`config.mk`:
```
export PLATFORM = ihp-sg13g2
export DESIGN_NAME = bus_master_ctrl
export DESIGN_NICKNAME = d
export VERILOG_FILES = /design/src/rtl/bus_master_ctrl_pkg.sv /design/src/rtl/bus_master_ctrl.sv
export SDC_FILE = /design/constraint.sdc
export NUM_CORES = 1
export LEC_CHECK = 0
export BUFFER_PORTS_ARGS = -buffer_cell sg13g2_buf_1
export CORE_MARGIN = 20
export CORE_UTILIZATION = 45
export CTS_CLUSTER_DIAMETER = 80
export CTS_CLUSTER_SIZE = 7
export DETAILED_ROUTE_END_ITERATION = 7
export PLACE_DENSITY = 0.78
export REMOVE_ABC_BUFFERS = 1
export SLEW_MARGIN = 20
export SYNTH_ARGS = -nofsm -noshare
export SYNTH_HDL_FRONTEND = slang
export SYNTH_SLANG_ARGS = --single-unit
```
`constraint.sdc`:
```
create_clock -name clk -period 1.2 [get_ports clk]
set_clock_uncertainty 0.1 [all_clocks]
set_input_delay 0.36 -clock clk [delete_from_list [all_inputs] [get_ports clk]]
set_output_delay 0.36 -clock clk [all_outputs]
set_load 0.02 [all_outputs]
```
`src/rtl/bus_master_ctrl_pkg.sv`:
```
// Shared bus definitions: interface FSM encoding, bus widths,
// read/write codes, active-low levels and the default slave timeout.
package bus_master_ctrl_pkg;

    typedef enum logic [1:0] {
        BUS_IF_STATE_IDLE   = 2'd0,
        BUS_IF_STATE_REQ    = 2'd1,
        BUS_IF_STATE_ACCESS = 2'd2,
        BUS_IF_STATE_WAIT   = 2'd3
    } bus_if_state_e;

    localparam int   BUS_ADDR_W      = 30;
    localparam int   BUS_DATA_W      = 32;
    localparam int   BUS_TIMEOUT_DEF = 255;
    localparam int   BUS_CNT_W       = 8;

    localparam logic BUS_READ  = 1'b1;
    localparam logic BUS_WRITE = 1'b0;

    localparam logic ENABLE_  = 1'b0;
    localparam logic DISABLE_ = 1'b1;

endpackage

```
`src/rtl/bus_master_ctrl.sv`:
```
// Master-side bus controller: arbiter request/grant, then slave
// strobe/ready handshake, returning read data or a timeout error.
import bus_master_ctrl_pkg::*;

module bus_master_ctrl #(
    parameter int ADDR_W  = BUS_ADDR_W,
    parameter int DATA_W  = BUS_DATA_W,
    parameter int TIMEOUT = BUS_TIMEOUT_DEF,
    parameter int CNT_W   = BUS_CNT_W
) (
    input  logic              clk,
    input  logic              reset,
    input  logic              acc_req,
    input  logic              acc_rw,
    input  logic [ADDR_W-1:0] acc_addr,
    input  logic [DATA_W-1:0] acc_wr_data,
    output logic              acc_busy,
    output logic              acc_done,
    output logic              acc_err,
    output logic [DATA_W-1:0] acc_rd_data,
    output logic              bus_req_n,
    input  logic              bus_grnt_n,
    output logic              bus_as_n,
    output logic              bus_rw,
    output logic [ADDR_W-1:0] bus_addr,
    output logic [DATA_W-1:0] bus_wr_data,
    input  logic [DATA_W-1:0] bus_rd_data,
    input  logic              bus_rdy_n
);

    localparam logic [CNT_W-1:0] LP_TIMEOUT = CNT_W'(TIMEOUT);

    bus_if_state_e     r_state;
    logic [CNT_W-1:0]  r_cnt;
    logic              r_rw;
    logic [ADDR_W-1:0] r_addr;
    logic [DATA_W-1:0] r_wr_data;
    logic              r_done;
    logic              r_err;
    logic [DATA_W-1:0] r_rd_data;
    logic              r_req_n;
    logic              r_as_n;
    logic              r_bus_rw;
    logic [ADDR_W-1:0] r_bus_addr;
    logic [DATA_W-1:0] r_bus_wr_data;

    logic w_on_bus;
    logic w_rdy;
    logic w_tmo;
    logic w_fin;

    // Ready beats timeout when both land in the same WAIT cycle.
    always_comb begin
        w_on_bus = (r_state == BUS_IF_STATE_ACCESS) ||
                   (r_state == BUS_IF_STATE_WAIT);
        w_rdy    = w_on_bus && (bus_rdy_n == ENABLE_);
        w_tmo    = (r_state == BUS_IF_STATE_WAIT) &&
                   (bus_rdy_n == DISABLE_) &&
                   (r_cnt == LP_TIMEOUT);
        w_fin    = w_rdy || w_tmo;
    end

    always_ff @(posedge clk) begin
        if (reset) begin
            r_state       <= BUS_IF_STATE_IDLE;
            r_cnt         <= '0;
            r_rw          <= BUS_READ;
            r_addr        <= '0;
            r_wr_data     <= '0;
            r_done        <= 1'b0;
            r_err         <= 1'b0;
            r_rd_data     <= '0;
            r_req_n       <= DISABLE_;
            r_as_n        <= DISABLE_;
            r_bus_rw      <= BUS_READ;
            r_bus_addr    <= '0;
            r_bus_wr_data <= '0;
        end else begin
            r_done <= 1'b0;
            r_err  <= 1'b0;
            unique case (r_state)
                BUS_IF_STATE_IDLE: begin
                    if (acc_req) begin
                        r_rw      <= acc_rw;
                        r_addr    <= acc_addr;
                        r_wr_data <= acc_wr_data;
                        r_req_n   <= ENABLE_;
                        r_state   <= BUS_IF_STATE_REQ;
                    end
                end
                BUS_IF_STATE_REQ: begin
                    if (bus_grnt_n == ENABLE_) begin
                        r_as_n        <= ENABLE_;
                        r_bus_rw      <= r_rw;
                        r_bus_addr    <= r_addr;
                        r_bus_wr_data <= r_wr_data;
                        r_state       <= BUS_IF_STATE_ACCESS;
                    end
                end
                BUS_IF_STATE_ACCESS: begin
                    r_as_n  <= DISABLE_;
                    r_cnt   <= CNT_W'(1);
                    r_state <= BUS_IF_STATE_WAIT;
                end
                BUS_IF_STATE_WAIT: begin
                    if (!w_fin) begin
                        r_cnt <= r_cnt + CNT_W'(1);
                    end
                end
            endcase
            // Completion overrides the per-state updates above.
            if (w_fin) begin
                r_done <= 1'b1;
                r_err  <= w_tmo;
                if (w_rdy && (r_rw == BUS_READ)) begin
                    r_rd_data <= bus_rd_data;
                end
                r_req_n       <= DISABLE_;
                r_as_n        <= DISABLE_;
                r_bus_rw      <= BUS_READ;
                r_bus_addr    <= '0;
                r_bus_wr_data <= '0;
                r_state       <= BUS_IF_STATE_IDLE;
            end
        end
    end

    assign acc_busy    = (r_state != BUS_IF_STATE_IDLE);
    assign acc_done    = r_done;
    assign acc_err     = r_err;
    assign acc_rd_data = r_rd_data;
    assign bus_req_n   = r_req_n;
    assign bus_as_n    = r_as_n;
    assign bus_rw      = r_bus_rw;
    assign bus_addr    = r_bus_addr;
    assign bus_wr_data = r_bus_wr_data;

endmodule
```
* Word level (Yosys, flattened, before mapping)
Cells that the tools add are included.
** Storage, ports and cells
- Register bits after elaboration :: 172
- Bits of input ports :: 100
- Output and inout port bits :: 100
- Logic and storage cells :: 51
** Operators by class
- Add/subtract/negate cells :: 1
- Equality and inequality tests :: 7
- Mux-type cells :: 8
- Bitwise operators :: 3
- Reduce and logical (&&, ||, !) cells :: 19
** Operators with widths (count)
- one-hot mux 8 bit (2 select lines) :: 1
- AND reduction 2 bit :: 5
- adder 8 x 1 -> 8 bit (second input constant) :: 1
- equality test 8 bit (second input constant) :: 1
- 2-to-1 mux 8 bit :: 1
- != test 2 bit (second input constant) :: 3
- one-hot mux 2 bit (3 select lines) :: 1
- nonzero test 2 bit :: 3
- equality test 2 bit (second input constant) :: 2
- logical AND 1 bit :: 4
- 2-to-1 mux 2 bit :: 2
- OR reduction 2 bit :: 2
- inverter 1 bit :: 3
- AND reduction 3 bit :: 1
- nonzero test 3 bit :: 1
- equality test 2 x 1 -> 1 bit (second input constant) :: 1
- zero test 2 bit :: 1
- logical OR 1 bit :: 2
- 2-to-1 mux 1 bit :: 2
- one-hot mux 1 bit (2 select lines) :: 1

* Longest topological paths before layout
Gate-level depths: netlist (run 1).
- Depth in word-level cells :: 6
- Depth in mapped cells :: 8
- Depth with buffers taken out :: 4

* Worst setup path after synthesis (run 1)
Ideal clock, no wire load.
- Kind :: flip-flop to flip-flop
- Start :: register r_cnt[1]
- End :: register r_bus_addr[0] (netlist: bus_addr[0])
- Setup time :: 122 ps
- Arrival time :: 973 ps
- Path slack :: 5 ps
- Stages on the path, launching flop included :: 9
- Path buffers :: 4
- Clock period less this slack :: 1195 ps
- Path through :: dfrbpq_1 -> buf_16 -> and4_2 -> nand3_1 -> a22oi_1 -> buf_4 -> buf_16 -> buf_16 -> a21oi_2
** Between the ends
- Word-level cells in the longest chain between the ends :: 4
** Ends and longest elaborated chain
- start, declared :: RTL line bus_master_ctrl.sv:34 : logic [CNT_W-1:0] r_cnt;
- start signal, assigned :: RTL line bus_master_ctrl.sv:107 : r_cnt <= r_cnt + CNT_W'(1);
- equality test 8 bit :: RTL line bus_master_ctrl.sv:59 : (r_cnt == LP_TIMEOUT);
- logical AND 1 bit :: RTL line bus_master_ctrl.sv:58 : (bus_rdy_n == DISABLE_) &&
- logical OR 1 bit :: RTL line bus_master_ctrl.sv:60 : w_fin = w_rdy || w_tmo;
- OR reduction 2 bit (no line)
- end signal, assigned :: RTL line bus_master_ctrl.sv:95 : r_bus_addr <= r_addr;
- end, declared :: RTL line bus_master_ctrl.sv:44 : logic [ADDR_W-1:0] r_bus_addr;
No other way between the ends.
A chain may end at the register's enable or synchronous reset.

* Worst setup path after layout (run 1)
- Start :: register r_cnt[3]
- End :: register r_req_n (netlist: bus_req_n)
** Between the ends
- Word-level cells in the longest chain between the ends :: 4
** Ends and longest elaborated chain
- equality test 8 bit :: RTL line bus_master_ctrl.sv:59
- logical AND 1 bit :: RTL line bus_master_ctrl.sv:58
- logical OR 1 bit :: RTL line bus_master_ctrl.sv:60
- OR reduction 2 bit (no line)
- end signal, assigned :: RTL line bus_master_ctrl.sv:73 : r_req_n <= DISABLE_;
- end signal, assigned :: RTL line bus_master_ctrl.sv:87 : r_req_n <= ENABLE_;
- end signal, assigned :: RTL line bus_master_ctrl.sv:118 : r_req_n <= DISABLE_;
- end, declared :: RTL line bus_master_ctrl.sv:41 : logic r_req_n;
No other way between the ends.

==> qor.yml, run 1 <==
status: "complete, but fails checks"
violations: "max-fanout violations, negative setup slack"
final_hold_viol_count: 0
io_pins: 200
synthMuxAreaShare_pct: 0.259
crit_family: "simple AND/OR/NAND/NOR gates"
cts_tree: "done"
synthTopCellsByCount: "327 x nand2_1, 172 x dfrbpq_1, 113 x a21oi_1, 50 x a21oi_2"
dieArea_um2: 46900
multi_input_area_um2: 4860
final_layout_size_suffix_gt1_share_pct: 20.6
num_rows: 46
setup_violations: 7
drc: 0
syn_inst: 791
critPathLaunch: "r_cnt[3]"
timing.final.crit_period_ns: 1.23
synth_top_area_cell: "dfrbpq_1"
place_hpwl_mm: 24.0
synthSimpleGateAreaFrac_pct: 19.9
filler_cell_count: 1498
maxCapViolCount: 0
yosysMostFrequentCell: "nand2_1"
hold_ws_ns: 0.0554
via_per_inst: 5.15
seq_area_frac_synth_pct: 60.0
first_pass_iters: 4
num-nets-final: 1381
drv_fanout: 1
grt_max_degree: 17
core_um2: 30600
pwr-share-clk_pct: 36.3
rrSetupSlack_ns: -0.03
grt_overflow: 0
synth_compound_area_share_pct: 13.4
crit_path_end_kind: "register"
start_util_pct: 45.8
synthFlopType: "dfrbpq_1"
ir_drop_mv: 17.5
clk_latency_ns: 0.37
synth_xor_area_share_pct: 0
clockBufferDepth: 3
cts_inserted_buffers: 49
synth_area_leaders: "dfrbpq_1 60%, nand2_1 17%, a21oi_1 7.3%, a21oi_2 5.2%, buf_16 2.3%"
worst_slew_pin_slew_ns: 0.226
power.switching_mw: 3.02
die_h_um: 217
pwr-share-comb_pct: 12.0
critPathSlowestCell: "and4_2"
crit_end: "bus_req_n"
p_int_mw: 13.2
antenna_found_initial: 0
clk_pin_slew_worst_paths_ns: 0.03
design_area_um2: 19900
insertedDiodeCount: 0
timing.final.max_slew_violations: 0
vias: 6648
root_buffer: "buf_8"
p_leak_nw: 818
gp_congestion: 0.600
antenna_left: 0
ys_seq_elements: 172
stdcell_count: 1291
timing.slew.headroom_pct: 91.0
crit_chain: "and4_2 > nand3_1 > a22oi_1 > buf_8 > buf_16 > buf_16 > a21o_1"
wl_metal3_mm: 14.8
cp.arrival_ns: 1.38
finalCritPeriodShare_pct: 102
path_depth: 7
first_iter_violations: 280
tap_cells: 0
fmax_mhz: 813
timing.setup.tns_ns: -0.0481
path_buf_inv: 3
path_class: "reg -> reg"
synth_comb_area_leader: "simple AND/OR/NAND/NOR gates"
grt_pass1_vias: 6781
numPortBuffers: 199
ff2ff_path_depth: 7
swShare_pct: 18.7
hp-class: "in -> reg"
cts_num_sinks: 172
cp_slowest_stage_delay_ns: 0.20
cp-start-kind: "register"
place_ws_ns: -0.233
placed_cell_area_um2: 17300
avgSynthCellArea_um2: 17.7
worst_slack_ns: -0.0299
grt.total_usage_pct: 8.61
rsz0062_at_grt: "true"
final_core_util_pct: 65.0
wl_metal2_mm: 16.5
syn_area_um2: 14000
r2r_end: "bus_req_n"
grt_pass1_wl_mm: 46.8
seq_area_um2: 8450
wl_per_cell_um: 24.7
r2r_start: "r_cnt[3]"
worstPathRequired_ns: 1.35
route.metal4.wl_um: 609
syn2layout_area_growth_pct: 41.9
synth_top_area_share_pct: 60.0
cellPowerDensity_nw_per_um2: 813
routed_wirelength_mm: 31.8
h-tree-depth: 5
totalPowerFinal_mw: 16.2
place_inst: 1218
cp_common_cell: "buf_16"
path_max_fanout: 8
ys_types: 30
seqPwrFrac_pct: 51.7
ys_warn_count: 1
die_x_um: 217
## worst reg2reg max path: stages (launching register included)
cell      delay (ns)
dfrbpq_1        0.19
and4_2          0.21
nand3_1         0.11
a22oi_1         0.15
buf_8           0.13
buf_16          0.09
buf_16          0.08
a21o_1          0.06
## worst min path at each step
stage | from | endpoint | slack, ns | cells past startpoint
after global placement | r_addr[20] | bus_addr[20] | 0.18 | 2
after floorplan | r_addr[0] | r_addr[0] | 0.17 | 2
after CTS | acc_addr[26] | r_addr[26] | 0.03 | 3
after detailed placement | r_addr[25] | bus_addr[25] | 0.18 | 2
final | acc_addr[26] | r_addr[26] | 0.06 | 3
after global routing | acc_wr_data[6] | r_wr_data[6] | 0.03 | 3
## repair_timing
action                     CTS  global route
setup endpoints to repair   71           183
gates resized for setup     15           136
hold buffers                 0             0
pin swaps                    3             7
hold endpoints to repair     0             0
setup buffers                7             6
## sequential cells by signal (all words and copies together) (netlist names), 2 cells and up
register / flops
r_addr: 30
bus_wr_data: 32
r_state: 2
r_cnt: 8
r_wr_data: 32
bus_addr: 30
acc_rd_data: 32
## cells in the final DEF (no fill, tap or decap), drive strengths merged
cell	netlist	routed
or2	2	2
tiehi	1	172
mux2	2	2
nor3	5	5
nand4	3	3
a221oi	1	1
nor2b	1	1
nor2	7	7
or4	2	2
a22oi	1	1
a21oi	163	163
a21o	1	1
nand2b	4	4
nand3	7	7
and4	3	3
dfrbpq	172	172
nor4	3	3
buf	63	380
inv	7	19
and2	5	5
and3	1	1
o21ai	10	10
nand2	327	327
## power by group through the flow
stage / sequential [mW] / combinational (mW) / clock (mW)
6_report: 8.38 / 1.94 / 5.87
3_5_place_dp: 8.43 / 1.56 / 0
2_1_floorplan: 8.49 / 0.609 / 0
4_1_cts: 8.37 / 1.63 / 5.93
3_3_place_gp: 8.42 / 1.53 / 0
5_1_grt: 8.40 / 2.09 / 6.20
## kinds of logic after synthesis
family | Yosys count
DFF | 172
muxes | 2
buffers and inverters | 70
AOI/OAI and AO/OA | 176
and+or+nand+nor | 370
other | 1
## routing by layer
metal / track usage, % / share of wire [%]
Metal3: 14.7 / 46
Metal4: 0.103 / 1.9
Metal5: 0 / 0
Metal2: 20.2 / 52
## final cells by class
cell class	count	share of cell area (%)
Clock buffer	49	7.55
Tie cell	172	6.27
Clock inverter	12	0.328
Timing Repair Buffer	331	18.8
Sequential cell	172	42.4
Multi-Input combinational cell	548	24.4
Inverter	7	0.200
Power figures use the tool's default switching activity.
==> run 2: changes to the inputs <==
--- a/config.mk
+++ b/config.mk
@@ -11,8 +11,10 @@
 export CTS_CLUSTER_DIAMETER = 80
 export CTS_CLUSTER_SIZE = 7
 export DETAILED_ROUTE_END_ITERATION = 7
+export GPL_TIMING_DRIVEN = 0
 export PLACE_DENSITY = 0.78
 export REMOVE_ABC_BUFFERS = 1
+export SETUP_SLACK_MARGIN = 0.4
 export SLEW_MARGIN = 20
 export SYNTH_ARGS = -nofsm -noshare
 export SYNTH_HDL_FRONTEND = slang
==> run 2 against run 1 <==
Net effect: the flow still finishes with violations (max-fanout violations, negative setup slack); final cell count decreased by 0.46%; power increased by 2.2%; worst setup slack got worse by 0.15 ns; die area unchanged; worst hold slack got worse by 0.0061 ns; critical path type is now reg -> out.
==> qor.yml, run 2 (synthesized netlist as in run 1, its figures left out) <==
final_hold_viol_count: 0
root_buffer: "buf_8"
start_util_pct: 45.8
clockBufferDepth: 3
tap_cells: 0
finalCritPeriodShare_pct: 115
timing.final.crit_period_ns: 1.38
place_hpwl_mm: 25.2
wl_per_cell_um: 27.5
path_class: "reg -> out"
hold_ws_ns: 0.0493
gp_congestion: 0.598
num-nets-final: 1375
rrSetupSlack_ns: -0.18
hp-class: "in -> reg"
h-tree-depth: 5
path_max_fanout: 3
numPortBuffers: 199
grt_pass1_vias: 7019
metal2_usage_pct: 23.4
via_per_inst: 5.31
core_um2: 30600
cts_tree: "done"
first_iter_violations: 345
antenna_found_initial: 0
crit_path_end_kind: "primary output"
setup_violations: 96
grt_overflow: 0
timing.slew.headroom_pct: 87.9
final_layout_size_suffix_gt1_share_pct: 23.7
clk_pin_slew_worst_paths_ns: 0.03
grt_max_degree: 17
hold_buffers: 0
ir_drop_mv: 9.75
routed_wirelength_mm: 35.3
drc: 0
cp.arrival_ns: 0.92
cp-start-kind: "register"
grt_pass1_wl_mm: 51.7
insertedDiodeCount: 0
cellPowerDensity_nw_per_um2: 815
rsz0062_at_grt: "true"
clk_latency_ns: 0.37
worstPathRequired_ns: 0.74
cts_inserted_buffers: 49
maxCapViolCount: 0
first_pass_iters: 4
busiest_layer: "Metal2"
place_ws_ns: -1.05
fmax_mhz: 724
grt_util_metal4_pct: 0.140
status: "complete, but fails checks"
worst_slew_pin_slew_ns: 0.303
drv_fanout: 1
gr-usage-metal3_pct: 16.0
final_cell_mix: "274 x nand2_1, 230 x buf_1, 172 x tiehi"
die_h_um: 217
antenna_left: 0
vias: 6819
hold_depth: 3
num_rows: 46
cts_num_sinks: 172
io_pins: 200
worst_slack_ns: -0.181
p_leak_nw: 813
final_common_cell: "nand2_1"
die_x_um: 217
syn2layout_area_growth_pct: 44.7
ff2ff_path_depth: 7
violations: "max-fanout violations, negative setup slack"
dieArea_um2: 46900
timing.final.max_slew_violations: 0
grt.total_usage_pct: 9.69
## run 2: through the flow
step	instances	setup TNS [ns]	utilization, %	area [µm²]	power [mW]
floorplan	899	-152.21	-	14400	9.10
global placement	1098	-463.89	51.8	15900	9.61
detailed placement	1183	-98.90	53.8	16500	9.74
CTS	1270	-4.47	63.9	19600	16.3
global route	1285	-13.36	66.3	20300	17.0
finish	1285	-8.15	66.3	20300	16.5
## run 2: final cells by class
type	instances	area [µm²]
tie	172	1250
multi-input combinational	548	5150
sequential	172	8440
clock inverter	12	65.3
timing repair buffer	325	3850
fill	1418	10300
inverter	7	45.4
clock buffer	49	1500
## run 2: layer usage
metal | up-vias | wire [µm]
Metal5 | - | 0
Metal4 | 0 | 1040
Metal1 | 3532 | -
Metal3 | 166 | 16200
Metal2 | 3121 | 18100
## run 2: final timing paths
path,endpoint,startpoint
max,acc_busy,r_state[1]
min,r_addr[25],acc_addr[25]
min reg2reg,bus_wr_data[10],r_wr_data[10]
max reg2reg,bus_req_n,r_cnt[5]
## run 2: power by group
part / switching [mW] / internal [mW]
Combinational: 1.18 / 1.09
Sequential: 0.126 / 8.25
Clock: 1.91 / 3.98
Total: 3.22 / 13.3
## run 2: critical path: stages (launching register included)
cell	delay (ns)
dfrbpq_2	0.20
buf_8	0.08
nor2_2	0.08
inv_2	0.04
buf_4	0.07
buf_8	0.08
## run 2: what timing repair did
action	in CTS	in global routing
setup buffers	26	15
cloned	0	0
gates resized for setup	234	108
endpoints found under the setup margin	272	272
hold endpoints to repair	0	0
pin swaps	44	28
